==> config.mk <==
export PLATFORM = ihp-sg13g2
export DESIGN_NAME = zmips_mem_arbiter_flat
export DESIGN_NICKNAME = d
export VERILOG_FILES = /design/src/rtl/zmips_pkg.sv /design/src/rtl/zmips_mem_arbiter_if.sv /design/src/rtl/zmips_arb_wdog.sv /design/src/rtl/zmips_mem_arbiter.sv /design/src/flat_wrapper.sv
export SDC_FILE = /design/constraint.sdc
export NUM_CORES = 1
export LEC_CHECK = 0
export BUFFER_PORTS_ARGS = -buffer_cell sg13g2_buf_2
export CELL_PAD_IN_SITES_DETAIL_PLACEMENT = 1
export CELL_PAD_IN_SITES_GLOBAL_PLACEMENT = 2
export CORE_UTILIZATION = 30
export DETAILED_ROUTE_END_ITERATION = 16
export GPL_TIMING_DRIVEN = 0
export PLACE_DENSITY = 0.84
export SETUP_SLACK_MARGIN = 0.2
export SLEW_MARGIN = 15
export SYNTH_ARGS = -nofsm -noshare
export SYNTH_HDL_FRONTEND = slang
export SYNTH_HIERARCHICAL = 1
export SYNTH_SLANG_ARGS = --single-unit
==> constraint.sdc <==
create_clock -name clk -period 3.73 [get_ports clk]
set_input_delay 0.5595 -clock clk [delete_from_list [all_inputs] [get_ports clk]]
set_output_delay 0.5595 -clock clk [all_outputs]
set_load 0.05 [all_outputs]
==> src/rtl/zmips_pkg.sv <==
// Shared types and defaults for the zmips memory arbiter: FSM state encoding,
// bus owner IDs and the saturating counter helper used by the starvation guard.
package zmips_pkg;

  typedef enum logic [1:0] {
    ST_IDLE   = 2'd0,
    ST_BUSY_I = 2'd1,
    ST_BUSY_D = 2'd2
  } arb_state_t;

  typedef enum logic {
    OWN_I = 1'b0,
    OWN_D = 1'b1
  } owner_t;

  localparam int DEF_TIMEOUT    = 255;
  localparam int DEF_STARVE_MAX = 3;

  function automatic owner_t owner_of(arb_state_t s);
    return (s == ST_BUSY_D) ? OWN_D : OWN_I;
  endfunction

  function automatic logic [3:0] sat_inc(logic [3:0] v, logic [3:0] max);
    return (v >= max) ? max : v + 4'd1;
  endfunction

endpackage

==> src/rtl/zmips_mem_arbiter_if.sv <==
// Port bundle of the arbiter: fetch and data request ports plus the shared memory bus.
// slave = arbiter side, master = CPU pipeline / memory side.
interface zmips_mem_arbiter_if #(
  parameter int AW = 32,
  parameter int DW = 32
);
  logic          if_req;
  logic [AW-1:0] if_addr;
  logic [DW-1:0] if_rdata;
  logic          if_ack;

  logic          d_req;
  logic          d_wr;
  logic [AW-1:0] d_addr;
  logic [DW-1:0] d_wdata;
  logic [DW-1:0] d_rdata;
  logic          d_ack;

  logic          bus_err;

  logic [AW-1:0] mem_addr;
  logic [DW-1:0] mem_wdata;
  logic          mem_rd;
  logic          mem_wr;
  logic [DW-1:0] mem_rdata;
  logic          mem_ready;

  modport slave (
    input  if_req, if_addr, d_req, d_wr, d_addr, d_wdata, mem_rdata, mem_ready,
    output if_rdata, if_ack, d_rdata, d_ack, bus_err, mem_addr, mem_wdata, mem_rd, mem_wr
  );

  modport master (
    output if_req, if_addr, d_req, d_wr, d_addr, d_wdata, mem_rdata, mem_ready,
    input  if_rdata, if_ack, d_rdata, d_ack, bus_err, mem_addr, mem_wdata, mem_rd, mem_wr
  );
endinterface

==> src/rtl/zmips_arb_wdog.sv <==
// Bus watchdog: counts busy cycles without mem_ready and flags expiry on the
// cycle that reaches TIMEOUT-1. TIMEOUT=0 disables it.
module zmips_arb_wdog
  import zmips_pkg::*;
#(
  parameter int TIMEOUT = DEF_TIMEOUT
) (
  input  logic clk,
  input  logic rst,
  input  logic busy,
  input  logic ready,
  output logic expire
);

  localparam bit         ENABLED = (TIMEOUT != 0);
  localparam logic [7:0] LIMIT   = 8'(TIMEOUT - 1);

  logic [7:0] wd_cnt;

  assign expire = ENABLED && busy && !ready && (wd_cnt == LIMIT);

  // Counter restarts whenever the access ends, either way.
  always_ff @(negedge clk) begin
    if (rst || !busy || ready || expire) begin
      wd_cnt <= '0;
    end else begin
      wd_cnt <= wd_cnt + 8'd1;
    end
  end

endmodule

==> src/rtl/zmips_mem_arbiter.sv <==
// Arbiter sharing one single-ported memory bus between zmips fetch and data
// ports. Data wins ties unless fetch has been passed over STARVE_MAX times.
module zmips_mem_arbiter
  import zmips_pkg::*;
#(
  parameter int AW         = 32,
  parameter int DW         = 32,
  parameter int STARVE_MAX = DEF_STARVE_MAX,
  parameter int TIMEOUT    = DEF_TIMEOUT
) (
  input logic               clk,
  input logic               rst,
  zmips_mem_arbiter_if.slave bus
);

  localparam logic [3:0] SMAX = 4'(STARVE_MAX);

  arb_state_t    state_q, state_d;
  logic [3:0]    starve_q, starve_d;
  logic          grant_i, grant_d, done, abort;
  logic          busy, expire, i_elig, d_elig;

  logic [AW-1:0] mem_addr_q;
  logic [DW-1:0] mem_wdata_q;
  logic          mem_rd_q, mem_wr_q;
  logic [DW-1:0] if_rdata_q, d_rdata_q;
  logic          if_ack_q, d_ack_q, bus_err_q;

  assign busy   = (state_q != ST_IDLE);
  // A port acked this cycle still shows its old req; skip it until next cycle.
  assign i_elig = bus.if_req && !if_ack_q;
  assign d_elig = bus.d_req && !d_ack_q;

  zmips_arb_wdog #(.TIMEOUT(TIMEOUT)) u_wdog (
    .clk    (clk),
    .rst    (rst),
    .busy   (busy),
    .ready  (bus.mem_ready),
    .expire (expire)
  );

  always_comb begin
    state_d  = state_q;
    starve_d = starve_q;
    grant_i  = 1'b0;
    grant_d  = 1'b0;
    done     = 1'b0;
    abort    = 1'b0;
    unique case (state_q)
      ST_IDLE: begin
        if (d_elig && !(i_elig && starve_q == SMAX)) begin
          grant_d  = 1'b1;
          state_d  = ST_BUSY_D;
          starve_d = bus.if_req ? sat_inc(starve_q, SMAX) : 4'd0;
        end else if (i_elig) begin
          grant_i  = 1'b1;
          state_d  = ST_BUSY_I;
          starve_d = 4'd0;
        end
      end
      ST_BUSY_I, ST_BUSY_D: begin
        // A late mem_ready on the expiry cycle still counts as a completion.
        if (bus.mem_ready) begin
          done    = 1'b1;
          state_d = ST_IDLE;
        end else if (expire) begin
          abort   = 1'b1;
          state_d = ST_IDLE;
        end
      end
      default: state_d = ST_IDLE;
    endcase
  end

  always_ff @(negedge clk) begin
    if (rst) begin
      state_q     <= ST_IDLE;
      starve_q    <= '0;
      mem_addr_q  <= '0;
      mem_wdata_q <= '0;
      mem_rd_q    <= 1'b0;
      mem_wr_q    <= 1'b0;
      if_rdata_q  <= '0;
      d_rdata_q   <= '0;
      if_ack_q    <= 1'b0;
      d_ack_q     <= 1'b0;
      bus_err_q   <= 1'b0;
    end else begin
      state_q   <= state_d;
      starve_q  <= starve_d;
      if_ack_q  <= 1'b0;
      d_ack_q   <= 1'b0;
      bus_err_q <= 1'b0;

      if (grant_d) begin
        mem_addr_q  <= bus.d_addr;
        mem_wdata_q <= bus.d_wdata;
        mem_rd_q    <= !bus.d_wr;
        mem_wr_q    <= bus.d_wr;
      end else if (grant_i) begin
        mem_addr_q  <= bus.if_addr;
        mem_wdata_q <= '0;
        mem_rd_q    <= 1'b1;
        mem_wr_q    <= 1'b0;
      end

      if (done || abort) begin
        mem_rd_q  <= 1'b0;
        mem_wr_q  <= 1'b0;
        bus_err_q <= abort;
        if (owner_of(state_q) == OWN_I) begin
          if_ack_q   <= 1'b1;
          if_rdata_q <= abort ? '0 : bus.mem_rdata;
        end else begin
          d_ack_q <= 1'b1;
          if (abort) begin
            d_rdata_q <= '0;
          end else if (!mem_wr_q) begin
            d_rdata_q <= bus.mem_rdata;
          end
        end
      end
    end
  end

  assign bus.mem_addr  = mem_addr_q;
  assign bus.mem_wdata = mem_wdata_q;
  assign bus.mem_rd    = mem_rd_q;
  assign bus.mem_wr    = mem_wr_q;
  assign bus.if_rdata  = if_rdata_q;
  assign bus.if_ack    = if_ack_q;
  assign bus.d_rdata   = d_rdata_q;
  assign bus.d_ack     = d_ack_q;
  assign bus.bus_err   = bus_err_q;

endmodule
==> src/flat_wrapper.sv <==
// flat-port wrapper written by rule: the top's interface ports become plain ports
module zmips_mem_arbiter_flat import zmips_pkg::*;
#(
  parameter int AW         = 32,
  parameter int DW         = 32,
  parameter int STARVE_MAX = DEF_STARVE_MAX,
  parameter int TIMEOUT    = DEF_TIMEOUT
)
  (clk, rst, bus_if_req, bus_if_addr, bus_d_req, bus_d_wr, bus_d_addr, bus_d_wdata, bus_mem_rdata, bus_mem_ready, bus_if_rdata, bus_if_ack, bus_d_rdata, bus_d_ack, bus_bus_err, bus_mem_addr, bus_mem_wdata, bus_mem_rd, bus_mem_wr);
  zmips_mem_arbiter_if #(.AW(AW), .DW(DW)) bus_i ();
  input logic clk;
  input logic rst;
  input wire logic [$bits(bus_i.if_req)-1:0] bus_if_req;
  input wire logic [$bits(bus_i.if_addr)-1:0] bus_if_addr;
  input wire logic [$bits(bus_i.d_req)-1:0] bus_d_req;
  input wire logic [$bits(bus_i.d_wr)-1:0] bus_d_wr;
  input wire logic [$bits(bus_i.d_addr)-1:0] bus_d_addr;
  input wire logic [$bits(bus_i.d_wdata)-1:0] bus_d_wdata;
  input wire logic [$bits(bus_i.mem_rdata)-1:0] bus_mem_rdata;
  input wire logic [$bits(bus_i.mem_ready)-1:0] bus_mem_ready;
  output wire logic [$bits(bus_i.if_rdata)-1:0] bus_if_rdata;
  output wire logic [$bits(bus_i.if_ack)-1:0] bus_if_ack;
  output wire logic [$bits(bus_i.d_rdata)-1:0] bus_d_rdata;
  output wire logic [$bits(bus_i.d_ack)-1:0] bus_d_ack;
  output wire logic [$bits(bus_i.bus_err)-1:0] bus_bus_err;
  output wire logic [$bits(bus_i.mem_addr)-1:0] bus_mem_addr;
  output wire logic [$bits(bus_i.mem_wdata)-1:0] bus_mem_wdata;
  output wire logic [$bits(bus_i.mem_rd)-1:0] bus_mem_rd;
  output wire logic [$bits(bus_i.mem_wr)-1:0] bus_mem_wr;
  assign bus_i.if_req = bus_if_req;
  assign bus_i.if_addr = bus_if_addr;
  assign bus_i.d_req = bus_d_req;
  assign bus_i.d_wr = bus_d_wr;
  assign bus_i.d_addr = bus_d_addr;
  assign bus_i.d_wdata = bus_d_wdata;
  assign bus_i.mem_rdata = bus_mem_rdata;
  assign bus_i.mem_ready = bus_mem_ready;
  assign bus_if_rdata = bus_i.if_rdata;
  assign bus_if_ack = bus_i.if_ack;
  assign bus_d_rdata = bus_i.d_rdata;
  assign bus_d_ack = bus_i.d_ack;
  assign bus_bus_err = bus_i.bus_err;
  assign bus_mem_addr = bus_i.mem_addr;
  assign bus_mem_wdata = bus_i.mem_wdata;
  assign bus_mem_rd = bus_i.mem_rd;
  assign bus_mem_wr = bus_i.mem_wr;
  zmips_mem_arbiter #(.AW(AW), .DW(DW), .STARVE_MAX(STARVE_MAX), .TIMEOUT(TIMEOUT)) u_core (.clk(clk), .rst(rst), .bus(bus_i));
endmodule
==> results of run 1 <==
## worst min-delay path: cells and delay by family (launching register included)
family	cells	cell delay (ns)
DFF	1	0.17
and+or+nand+nor	1	0.04
AOI/OAI and AO/OA	1	0.04
## per-layer routing
layer	share of wire	track usage
Metal3	0.43	0.143
Metal5	0	0
Metal4	0.013	0.000874
Metal2	0.56	0.226
## area by class of cell
class | count | area, um2
multi-input combinational | 431 | 4070
fill | 2804 | 20900
timing repair buffer | 321 | 2820
buffer | 62 | 713
sequential | 145 | 7100
clock inverter | 160 | 871
tie | 145 | 1050
clock buffer | 49 | 1500
inverter | 1 | 5.44
## power by group through the flow
stage          logic (uW)  registers [uW]  clock network [uW]
3_5_place_dp          531            2260                 168
5_1_grt               578            2250                2410
2_1_floorplan         193            2380                 168
3_3_place_gp          504            2250                 168
4_1_cts               534            2240                2230
6_report              532            2240                2210
## worst min path at each step
stage          depth (start not counted)                 endpoint                    start  slack, ns
2_1_floorplan                          2       u_core/starve_q[1]       u_core/starve_q[1]       0.27
3_3_place_gp                           2  u_core/bus.mem_addr[24]  u_core/bus.mem_addr[24]       0.28
3_5_place_dp                           2  u_core/bus.mem_addr[20]  u_core/bus.mem_addr[20]       0.29
4_1_cts                                2  u_core/bus.mem_addr[20]  u_core/bus.mem_addr[20]       0.29
5_1_grt                                2  u_core/bus.mem_addr[20]  u_core/bus.mem_addr[20]       0.30
6_report                               2  u_core/bus.mem_addr[20]  u_core/bus.mem_addr[20]       0.29
## per-stage QoR
step	power [uW]	std cells	hold slack [ns]	setup TNS [ns]
global route	5230	1314	0.300	0
CTS	5000	1314	0.293	0
detailed placement	2960	1106	0.286	-19.90
global placement	2930	1052	0.284	-11.66
floorplan	2740	786	0.271	0
finish	4990	1314	0.289	0
## cells in the final DEF (no fill, tap or decap), drive strengths merged, types with 6 or more instances in the layout
| master | instances |
|---|---|
| a22oi | 65 |
| nor2b | 8 |
| dfrbpq | 145 |
| nand2 | 37 |
| inv | 161 |
| nand2b | 7 |
| nor3 | 6 |
| nand3b | 32 |
| o21ai | 67 |
| nor2 | 77 |
| and2 | 6 |
| a21oi | 72 |
| nand3 | 35 |
| buf | 432 |
| tiehi | 145 |
## logic make-up (layout without fill, tap and decap cells)
family                 count (synthesis)  after routing  share of synthesized area
AND/OR/NAND/NOR                      215            215                      0.159
AO/OA/AOI/OAI                        210            210                      0.173
buffers and inverters                 65            593                     0.0613
XOR/XNOR                               4              4                    0.00488
flip-flops                           145            145                      0.597
other                                  2            145                    0.00122
multiplexers                           2              2                    0.00305
## flip-flops by register name (all words and copies together), names as in the netlist
name and flops:
u_core/bus.mem_wr 1, u_core/state_q 2, u_core/bus.mem_rd 1, u_core/bus.if_rdata 32
u_core/bus.mem_wdata 32, u_core/starve_q 2, u_core/bus.d_rdata 32, u_core/bus.bus_err 1
u_core/bus.mem_addr 32, u_core/bus.d_ack 1, u_core/u_wdog/wd_cnt 8, u_core/bus.if_ack 1
## synthesized netlist by cell type (all sizes together)
library cell  instances  area, um2
nor2                 77        562
xor2                  3       43.5
a21oi                72        670
tiehi                 2       14.5
nor2b                 8       83.5
nor3                  6       54.4
or2                   2       20.0
nand2b                7       68.9
a221oi                3       43.5
and2                  6       54.4
dfrbpq              145       7100
nand3                35        318
or3                   1       12.7
a22oi                65        705
nand4                 3       32.7
mux2                  2       36.3
a21o                  3       38.1
and3                  1       12.7
inv                   3       16.3
nand2                37        269
xnor2                 1       14.5
o21ai                67        608
nand3b               32        406
buf                  62        713
## timing repair
action / 4_1_cts / 5_1_grt
setup endpoints to repair: 49 / 22
pin swaps: 1 / 1
setup buffers: 1 / 0
gates resized for setup: 3 / 4
==> results.tsv, run 1 <==
stage	metric	value	unit
run_status	result of the run	finished with violations	
run_status	violated checks	fanout limit	
route	post-detailed-route via-to-cell ratio	5.10	
timing	number of max-slew violations in the final report	0	
power	worst IR drop on VDD	5.03	mV
placed_design	DP Wirelength	29.3	mm
worst_hold_path	worst hold path type	reg -> reg	
route	final routed wire length divided by cell count	28.6	um
power	Comb pwr share	0.107	
worst_setup_path	setup slack on the worst flop-to-flop path	2.01	ns
layout	Antenna Diode Count	0	
global_routing	first-pass GRT wire length	55.6	mm
floorplan	core outline area	39100	um2
clocking	# clock sinks	145	
placed_design	setup slack after placement	-0.431	ns
route	final WL	37.6	mm
floorplan	inserted tap cell count	0	
worst_setup_path	most frequent cell on the critical path	sg13g2_buf_2	
route	Metal3 routed WL	16.0	mm
layout	layout cell share with drive strength beyond 1	0.286	
clocking	number of buffers created by CTS	49	
route	Metal2 wire length	21.0	mm
floorplan	I/O pin count	267	
route	detailed-route DRC error count	0	
logic_synthesis	cell area after synthesis	11900	um2
logic_synthesis	mean post-synth cell area	18.5	um2
logic_synthesis	number of distinct library cells after synthesis	33	
timing	count of endpoints failing hold in the final timing report	0	
logic_synthesis	sequential area share after synthesis	0.597	
route	vias post-DR	6706	
worst_setup_path	critical path capture point	u_core/bus.if_rdata[7]	
clocking	Clock Latency Late Sink	0.40	ns
layout	utilization of the core after routing	0.464	
floorplan	effective utilization at floorplan	0.305	
run	max capacitance violation total	0	
clocking	number of levels in the clock H-tree	5	
power	relative contribution of the clock network to total power	0.444	
placed_design	final RePlAce weighted congestion	0.545	
worst_setup_path	arrival time at the worst endpoint	1.84	ns
worst_setup_path	origin of the critical flop-to-flop path	u_core/state_q[1]	
worst_setup_path	number of buffer and inverter stages on the critical path	4	
timing	setup repair after global routing missed its margin	true	
timing	skew final	0.0178	ns
clocking	worst-case clock buffer depth	3	
floorplan	die extent in x	234	um
global_routing	GRT Overall Usage	0.0902	
worst_setup_path	worst flop-to-flop path endpoint	u_core/bus.if_rdata[7]	
power	part of the power in registers	0.450	
layout	final standard cell area without fillers	18100	um2
worst_setup_path	Worst path max stage delay	0.15	ns
timing	max-fanout violation count	1	
timing	setup violators final	0	
placed_design	placed cell area	15700	um2
placed_design	quantity of I/O buffers inserted on ports	266	
global_routing	number of antenna violations at the first check in global routing	0	
worst_setup_path	standard cell with the maximum stage delay on the critical path	sg13g2_nand3_1	
logic_synthesis	Yosys reg bits	145	
timing	Worst Tran Pin Value	0.364	ns
worst_setup_path	cell family contributing the most delay on the critical path	simple AND/OR/NAND/NOR gates	
power	areal power density over the cells	275	nW/um2
worst_setup_path	ordered cell list for the critical path	buf_2, nor2b_2, nand3_1, nor2_2, or2_1, buf_2, nand2_2, buf_2, buf_2, a22oi_1, nor2_1	
power	Static Leak	1.29	uW
worst_setup_path	worst setup path class	in -> reg	
power	switching pwr	1180	uW
worst_setup_path	cell count along the critical path	11	
route	number of DRC markers in iteration 0	313	
clocking	Clock Root Buffer	sg13g2_buf_8	
worst_setup_path	beginning of the critical path	bus_mem_ready	
power	sw frac	0.237	
route	length of the first detailed-routing pass in iterations	4	
logic_synthesis	warnings from Yosys	5	
layout	Layout Nets	1435	
floorplan	overall die height	234	um
worst_setup_path	startpoint type of the worst setup path	primary input	
floorplan	number of standard-cell rows in the floorplan	52	
power	Internal Dissipation	3800	uW
global_routing	largest net degree at the start of global routing	17	
clocking	Clk pin slew, worst setup/hold paths	0.02	ns
worst_setup_path	Worst R2R Path Depth	12	
global_routing	number of global-route vias before repair	7323	
clocking	CTS tree	done	
layout	area overhead of the layout relative to synthesis	52.4	%
worst_setup_path	maximum fanout along the worst path	8	
global_routing	Congestion Overflow GR	0	
timing	worst rel slew slack	0.855	
clocking	cts-stage hold buffer count	0	
floorplan	die outline area	54800	um2
route	total length of routed Metal4 wires	502	um
worst_setup_path	required time of the critical path	2.13	ns
route	number of nets with antenna violations after detailed routing	0	
logic_synthesis	instance count of the mapped netlist	643	
timing	crit path setup slack, layout	0.290	ns
worst_setup_path	endpoint class of the critical path	register	
Note: power is estimated with default switching activity, not from simulation.
==> run 2: changes to the inputs <==
--- a/config.mk
+++ b/config.mk
@@ -5,13 +5,14 @@
 export SDC_FILE = /design/constraint.sdc
 export NUM_CORES = 1
 export LEC_CHECK = 0
+export ABC_AREA = 1
 export BUFFER_PORTS_ARGS = -buffer_cell sg13g2_buf_2
 export CELL_PAD_IN_SITES_DETAIL_PLACEMENT = 1
 export CELL_PAD_IN_SITES_GLOBAL_PLACEMENT = 2
-export CORE_UTILIZATION = 30
+export CORE_UTILIZATION = 35
 export DETAILED_ROUTE_END_ITERATION = 16
 export GPL_TIMING_DRIVEN = 0
-export PLACE_DENSITY = 0.84
+export PLACE_DENSITY = 0.94
 export SETUP_SLACK_MARGIN = 0.2
 export SLEW_MARGIN = 15
 export SYNTH_ARGS = -nofsm -noshare
==> results.tsv, run 2 <==
stage	metric	value	unit
placed_design	quantity of I/O buffers inserted on ports	266	
power	areal power density over the cells	265	nW/um2
logic_synthesis	mean post-synth cell area	16.8	um2
layout	area occupied by multi-input gates	4890	um2
layout	count of non-filler cells in the finished layout	1439	
clocking	number of levels in the clock H-tree	5	
layout	area of all sequential standard cells	7100	um2
logic_synthesis	post-synth top area share	0.543	
timing	setup violators final	0	
route	vias post-DR	7059	
worst_hold_path	launch instance of the worst min-delay path	u_core/bus.if_rdata[0]	
route	final routed wire length divided by cell count	26.2	um
timing	Worst Tran Pin Value	0.276	ns
logic_synthesis	multiplexer area fraction after synthesis	0	
global_routing	first-pass GRT wire length	55.5	mm
clocking	buffer count from post-CTS setup fixing	0	
layout	final standard cell area without fillers	19300	um2
logic_synthesis	top-count cell post-synth	sg13g2_nand2_1	
layout	top library cells by usage in the layout, fill and taps aside	sg13g2_buf_2, sg13g2_inv_1, sg13g2_nand2_1	
clocking	# clock sinks	145	
logic_synthesis	fraction of the mapped netlist area in compound gates	0.101	
logic_synthesis	most area-hungry cell type in the Yosys netlist	sg13g2_dfrbpq_1	
clocking	worst-case clock buffer depth	3	
timing	count of endpoints failing hold in the final timing report	0	
timing	setup repair after global routing missed its margin	false	
floorplan	core outline area	36500	um2
logic_synthesis	sequential area share after synthesis	0.543	
floorplan	number of standard-cell rows in the floorplan	50	
global_routing	Congestion Overflow GR	0	
placed_design	placed cell area	16900	um2
clocking	Clk pin slew, worst setup/hold paths	0.02	ns
global_routing	number of antenna violations at the first check in global routing	0	
layout	layout cell share with drive strength beyond 1	0.346	
worst_hold_path	worst hold path type	reg -> reg	
run	max capacitance violation total	0	
floorplan	overall die height	228	um
layout	Layout Nets	1560	
layout	utilization of the core after routing	0.529	
timing	worst hold slack	0.289	ns
worst_setup_path	maximum fanout along the worst path	8	
logic_synthesis	instance count of the mapped netlist	776	
worst_setup_path	worst setup path class	in -> reg	
floorplan	die outline area	52100	um2
clocking	Clock Root Buffer	sg13g2_buf_8	
route	post-detailed-route via-to-cell ratio	4.91	
floorplan	effective utilization at floorplan	0.358	
logic_synthesis	post-synthesis simple-gate area fraction	0.266	
global_routing	largest net degree at the start of global routing	17	
run_status	violated checks	fanout limit	
power	worst IR drop on VDD	6.91	mV
logic_synthesis	synthesized-area fraction occupied by xor and xnor cells	0.00666	
placed_design	DP Wirelength	29.0	mm
placed_design	final RePlAce weighted congestion	0.517	
timing	max-fanout violation count	1	
worst_setup_path	endpoint class of the critical path	register	
placed_design	Placed Instances	1232	
floorplan	inserted tap cell count	0	
route	length of the first detailed-routing pass in iterations	4	
timing	skew final	0.0199	ns
logic_synthesis	Yosys reg bits	145	
worst_setup_path	required time of the critical path	2.12	ns
timing	number of max-slew violations in the final report	0	
layout	area overhead of the layout relative to synthesis	47.6	%
clocking	Clock Latency Late Sink	0.40	ns
clocking	CTS tree	done	
worst_setup_path	startpoint type of the worst setup path	primary input	
route	final WL	37.6	mm
layout	Antenna Diode Count	0	
logic_synthesis	main combinational cell family by area after synthesis	simple AND/OR/NAND/NOR gates	
worst_setup_path	beginning of the critical path	bus_if_req	
logic_synthesis	list of most frequent post-synthesis cells	sg13g2_nand2_1, sg13g2_dfrbpq_1, sg13g2_a21oi_1, sg13g2_nor2_1, sg13g2_inv_1	
run_status	result of the run	finished with violations	
logic_synthesis	number of distinct library cells after synthesis	27	
logic_synthesis	dominant cells by area after synthesis	sg13g2_dfrbpq_1, sg13g2_nand2_1, sg13g2_a21oi_1	
logic_synthesis	warnings from Yosys	5	
clocking	number of buffers created by CTS	49	
layout	fill count	2634	
logic_synthesis	most used flip-flop cell after synthesis	sg13g2_dfrbpq_1	
route	detailed-route DRC error count	0	
power	Static Leak	1.05	uW
timing	sum of negative setup slack	0	ns
worst_setup_path	arrival time at the worst endpoint	1.82	ns
layout	most frequent standard cell in the layout excluding fill and tap cells	sg13g2_buf_2	
route	number of nets with antenna violations after detailed routing	0	
worst_setup_path	origin of the critical flop-to-flop path	u_core/state_q[0]	
floorplan	die extent in x	228	um
floorplan	I/O pin count	267	
logic_synthesis	cell area after synthesis	13100	um2
timing	worst rel slew slack	0.890	
global_routing	number of global-route vias before repair	7499	
route	number of DRC markers in iteration 0	437	
global_routing	GRT Overall Usage	0.0946	
[run 2: cell type report]
class                   instances  share of cell area
clock buffers                  49              0.0779
repair buffers                313               0.146
flip-flops and latches        145               0.368
tie cells                     145              0.0545
plain buffers                  50              0.0401
clock inverters               160              0.0451
inverters                      52              0.0154
multi-input cells             525               0.253
[run 2: where the power goes]
part           internal (uW)  switching, uW
sequential              2230           31.1
combinational            225            396
clock                   1410            831
[run 2: final timing paths]
| kind | end | depth (start not counted) | slack, ns |
|---|---|---|---|
| worst max-delay path | u_core/bus.mem_addr[13] | 12 | 0.30 |
| worst min-delay path | u_core/bus.if_rdata[0] | 2 | 0.29 |
| worst max register to register | u_core/bus.d_rdata[15] | 17 | 2.06 |
| worst min register to register | u_core/bus.if_rdata[0] | 2 | 0.29 |
[run 2: worst max-delay path: stages]
cell and delay, ns:
sg13g2_buf_2 0.06, sg13g2_nand2_1 0.06, sg13g2_nand2_1 0.06, sg13g2_nand2_1 0.05, sg13g2_buf_8 0.08, sg13g2_buf_2 0.14, sg13g2_buf_4 0.13, sg13g2_buf_1 0.19
sg13g2_buf_8 0.13, sg13g2_buf_1 0.16, sg13g2_nand2_1 0.09, sg13g2_a21oi_1 0.10
[run 2: cell families (layout without fill, tap and decap cells)]
kind of cell	Yosys count	after routing
AOI/OAI and AO/OA	138	138
xor gates and xnor gates	6	6
buffers and inverters	104	624
DFF	145	145
other	2	145
and+or+nand+nor	381	381
[run 2: per-layer routing]
metal / vias to the layer above / global-route usage / wire length [um] / share of wire
Metal5: - / 0 / 0 / 0
Metal4: 0 / 0 / 879 / 0.023
Metal3: 96 / 0.136 / 14900 / 0.39
Metal2: 3221 / 0.254 / 21900 / 0.58
Metal1: 3742 / - / - / -
[run 2: timing repair]
action | in CTS | in global routing
hold buffers | 0 | 0
setup endpoints to repair | 30 | 29
gates resized for setup | 9 | 9
[run 2: per-stage QoR]
| stage | setup slack (ns) | total power (uW) |
|---|---|---|
| after floorplan | 0.333 | 2840 |
| after global placement | 0.139 | 3030 |
| after detailed placement | -0.468 | 3060 |
| after CTS | 0.215 | 5130 |
| after global routing | 0.209 | 5360 |
| final | 0.298 | 5120 |
==> run 3: changes to the inputs <==
--- a/config.mk
+++ b/config.mk
@@ -13,7 +13,7 @@
 export DETAILED_ROUTE_END_ITERATION = 16
 export GPL_TIMING_DRIVEN = 0
 export PLACE_DENSITY = 0.94
-export SETUP_SLACK_MARGIN = 0.2
+export SETUP_SLACK_MARGIN = 0.5
 export SLEW_MARGIN = 15
 export SYNTH_ARGS = -nofsm -noshare
 export SYNTH_HDL_FRONTEND = slang
==> results.tsv, run 3 (synthesis gave the netlist of run 2 again) <==
stage	metric	value	unit
run_status	result of the run	finished with violations	
run_status	violated checks	fanout limit	
global_routing	GRT Overall Usage	0.0977	
global_routing	largest net degree at the start of global routing	17	
clocking	worst-case clock buffer depth	3	
layout	layout cell share with drive strength beyond 1	0.361	
timing	crit path setup slack, layout	0.238	ns
timing	number of max-slew violations in the final report	0	
global_routing	Congestion Overflow GR	0	
worst_setup_path	startpoint type of the worst setup path	primary input	
layout	top library cells by usage in the layout, fill and taps aside	sg13g2_buf_2, sg13g2_inv_1, sg13g2_tiehi	
route	total length of routed Metal4 wires	811	um
run	max capacitance violation total	0	
layout	fill count	2619	
worst_setup_path	endpoint class of the critical path	register	
route	final WL	39.0	mm
route	Metal2 wire length	23.2	mm
global_routing	first-pass GRT wire length	57.1	mm
placed_design	setup slack after placement	-0.472	ns
route	final routed wire length divided by cell count	26.5	um
worst_hold_path	Worst Hold Depth	2	
worst_setup_path	worst setup path class	in -> reg	
route	highest routing layer actually used	Metal4	
placed_design	quantity of I/O buffers inserted on ports	266	
worst_hold_path	worst hold path type	reg -> reg	
route	number of DRC markers in iteration 0	344	
worst_setup_path	Worst R2R Path Depth	22	
route	length of the first detailed-routing pass in iterations	5	
route	number of nets with antenna violations after detailed routing	0	
placed_design	DP Wirelength	28.9	mm
floorplan	overall die height	228	um
layout	Antenna Diode Count	0	
floorplan	number of standard-cell rows in the floorplan	50	
layout	final standard cell area without fillers	20000	um2
layout	utilization of the core after routing	0.548	
floorplan	I/O pin count	267	
timing	Worst Tran Pin Value	0.273	ns
timing	worst hold slack	0.288	ns
power	worst IR drop on VDD	4.99	mV
layout	most frequent standard cell in the layout excluding fill and tap cells	sg13g2_buf_2	
power	areal power density over the cells	258	nW/um2
layout	Layout Nets	1590	
global_routing	number of antenna violations at the first check in global routing	0	
route	detailed-route DRC error count	0	
floorplan	core outline area	36500	um2
global_routing	number of global-route vias before repair	7627	
timing	count of endpoints failing hold in the final timing report	0	
clocking	Clock Root Buffer	sg13g2_buf_8	
floorplan	die outline area	52100	um2
timing	skew final	0.0313	ns
clocking	number of buffers created by CTS	49	
worst_setup_path	maximum fanout along the worst path	3	
floorplan	inserted tap cell count	0	
floorplan	effective utilization at floorplan	0.358	
clocking	CTS tree	done	
timing	setup repair after global routing missed its margin	true	
route	vias post-DR	7184	
timing	setup violators final	0	
floorplan	die extent in x	228	um
power	Static Leak	1.01	uW
route	Metal3 routed WL	15.0	mm
power	post-route total power	5160	uW
worst_setup_path	arrival time at the worst endpoint	1.89	ns
clocking	# clock sinks	145	
placed_design	final RePlAce weighted congestion	0.517	
layout	area overhead of the layout relative to synthesis	53.0	%
clocking	Clk pin slew, worst setup/hold paths	0.02	ns
timing	max-fanout violation count	1	
route	post-detailed-route via-to-cell ratio	4.89	
clocking	number of levels in the clock H-tree	5	
timing	worst rel slew slack	0.891	
clocking	Clock Latency Late Sink	0.41	ns
worst_setup_path	required time of the critical path	2.13	ns
placed_design	placed cell area	16900	um2
[run 3: cell count changes in the layout (fill, tap and decap cells not counted), sizes merged]
| cell | previous run | this run |
|---|---|---|
| buf | 412 | 442 |
[run 3: worst max-delay path, stage by stage]
cell,delay [ns]
sg13g2_buf_16,0.06
sg13g2_nor2_2,0.04
sg13g2_nand3_1,0.09
sg13g2_buf_1,0.09
sg13g2_buf_1,0.06
sg13g2_buf_1,0.06
sg13g2_buf_1,0.07
sg13g2_buf_1,0.07
sg13g2_buf_1,0.07
sg13g2_buf_1,0.07
sg13g2_buf_1,0.07
sg13g2_buf_1,0.07
sg13g2_buf_2,0.07
sg13g2_buf_2,0.07
sg13g2_buf_1,0.07
sg13g2_buf_1,0.07
sg13g2_buf_1,0.07
sg13g2_nand2_2,0.05
sg13g2_buf_2,0.09
sg13g2_nor2_2,0.03
[run 3: report_power, final]
part           internal [uW]  switching (uW)  total [uW]
Sequential              2230            32.4        2270
Clock                   1410             832        2240
Combinational            249             402         652
Total                   3890            1270        5160
[run 3: area by class of cell]
cell class	count	area (um2)	share of cell area
Buffer	50	824	0.0412
Clock buffer	49	1500	0.0752
Clock inverter	160	871	0.0435
Inverter	52	301	0.0151
Multi-Input combinational cell	525	4920	0.246
Sequential cell	145	7110	0.355
Tie cell	145	1050	0.0526
Timing Repair Buffer	343	3420	0.171
[run 3: repair_timing]
item | in CTS | in global routing
hold endpoints to repair | 0 | 0
hold buffers | 0 | 0
pin swaps | 7 | 3
setup buffers | 23 | 7
gates resized for setup | 49 | 35
setup endpoints to repair | 86 | 81
[run 3: final timing paths]
check                               from                 endpoint  slack [ns]
setup / recovery           bus_mem_ready  u_core/u_wdog/wd_cnt[0]        0.24
hold / removal    u_core/bus.if_rdata[4]   u_core/bus.if_rdata[4]        0.29
setup reg to reg       u_core/state_q[0]  u_core/u_wdog/wd_cnt[0]        1.88
hold reg to reg   u_core/bus.if_rdata[4]   u_core/bus.if_rdata[4]        0.29
[run 3: metrics by stage]
stage,std cells,TNS (ns)
floorplan,919,0
global placement,1185,0
detailed placement,1232,-14.89
CTS,1462,0
global route,1469,0
finish,1469,0
[run 3: routing by layer]
layer   vias to the layer above  global-route usage
Metal5                        -                   0
Metal2                     3268               0.267
Metal1                     3806                   -
Metal3                      110               0.136
Metal4                        0             0.00176
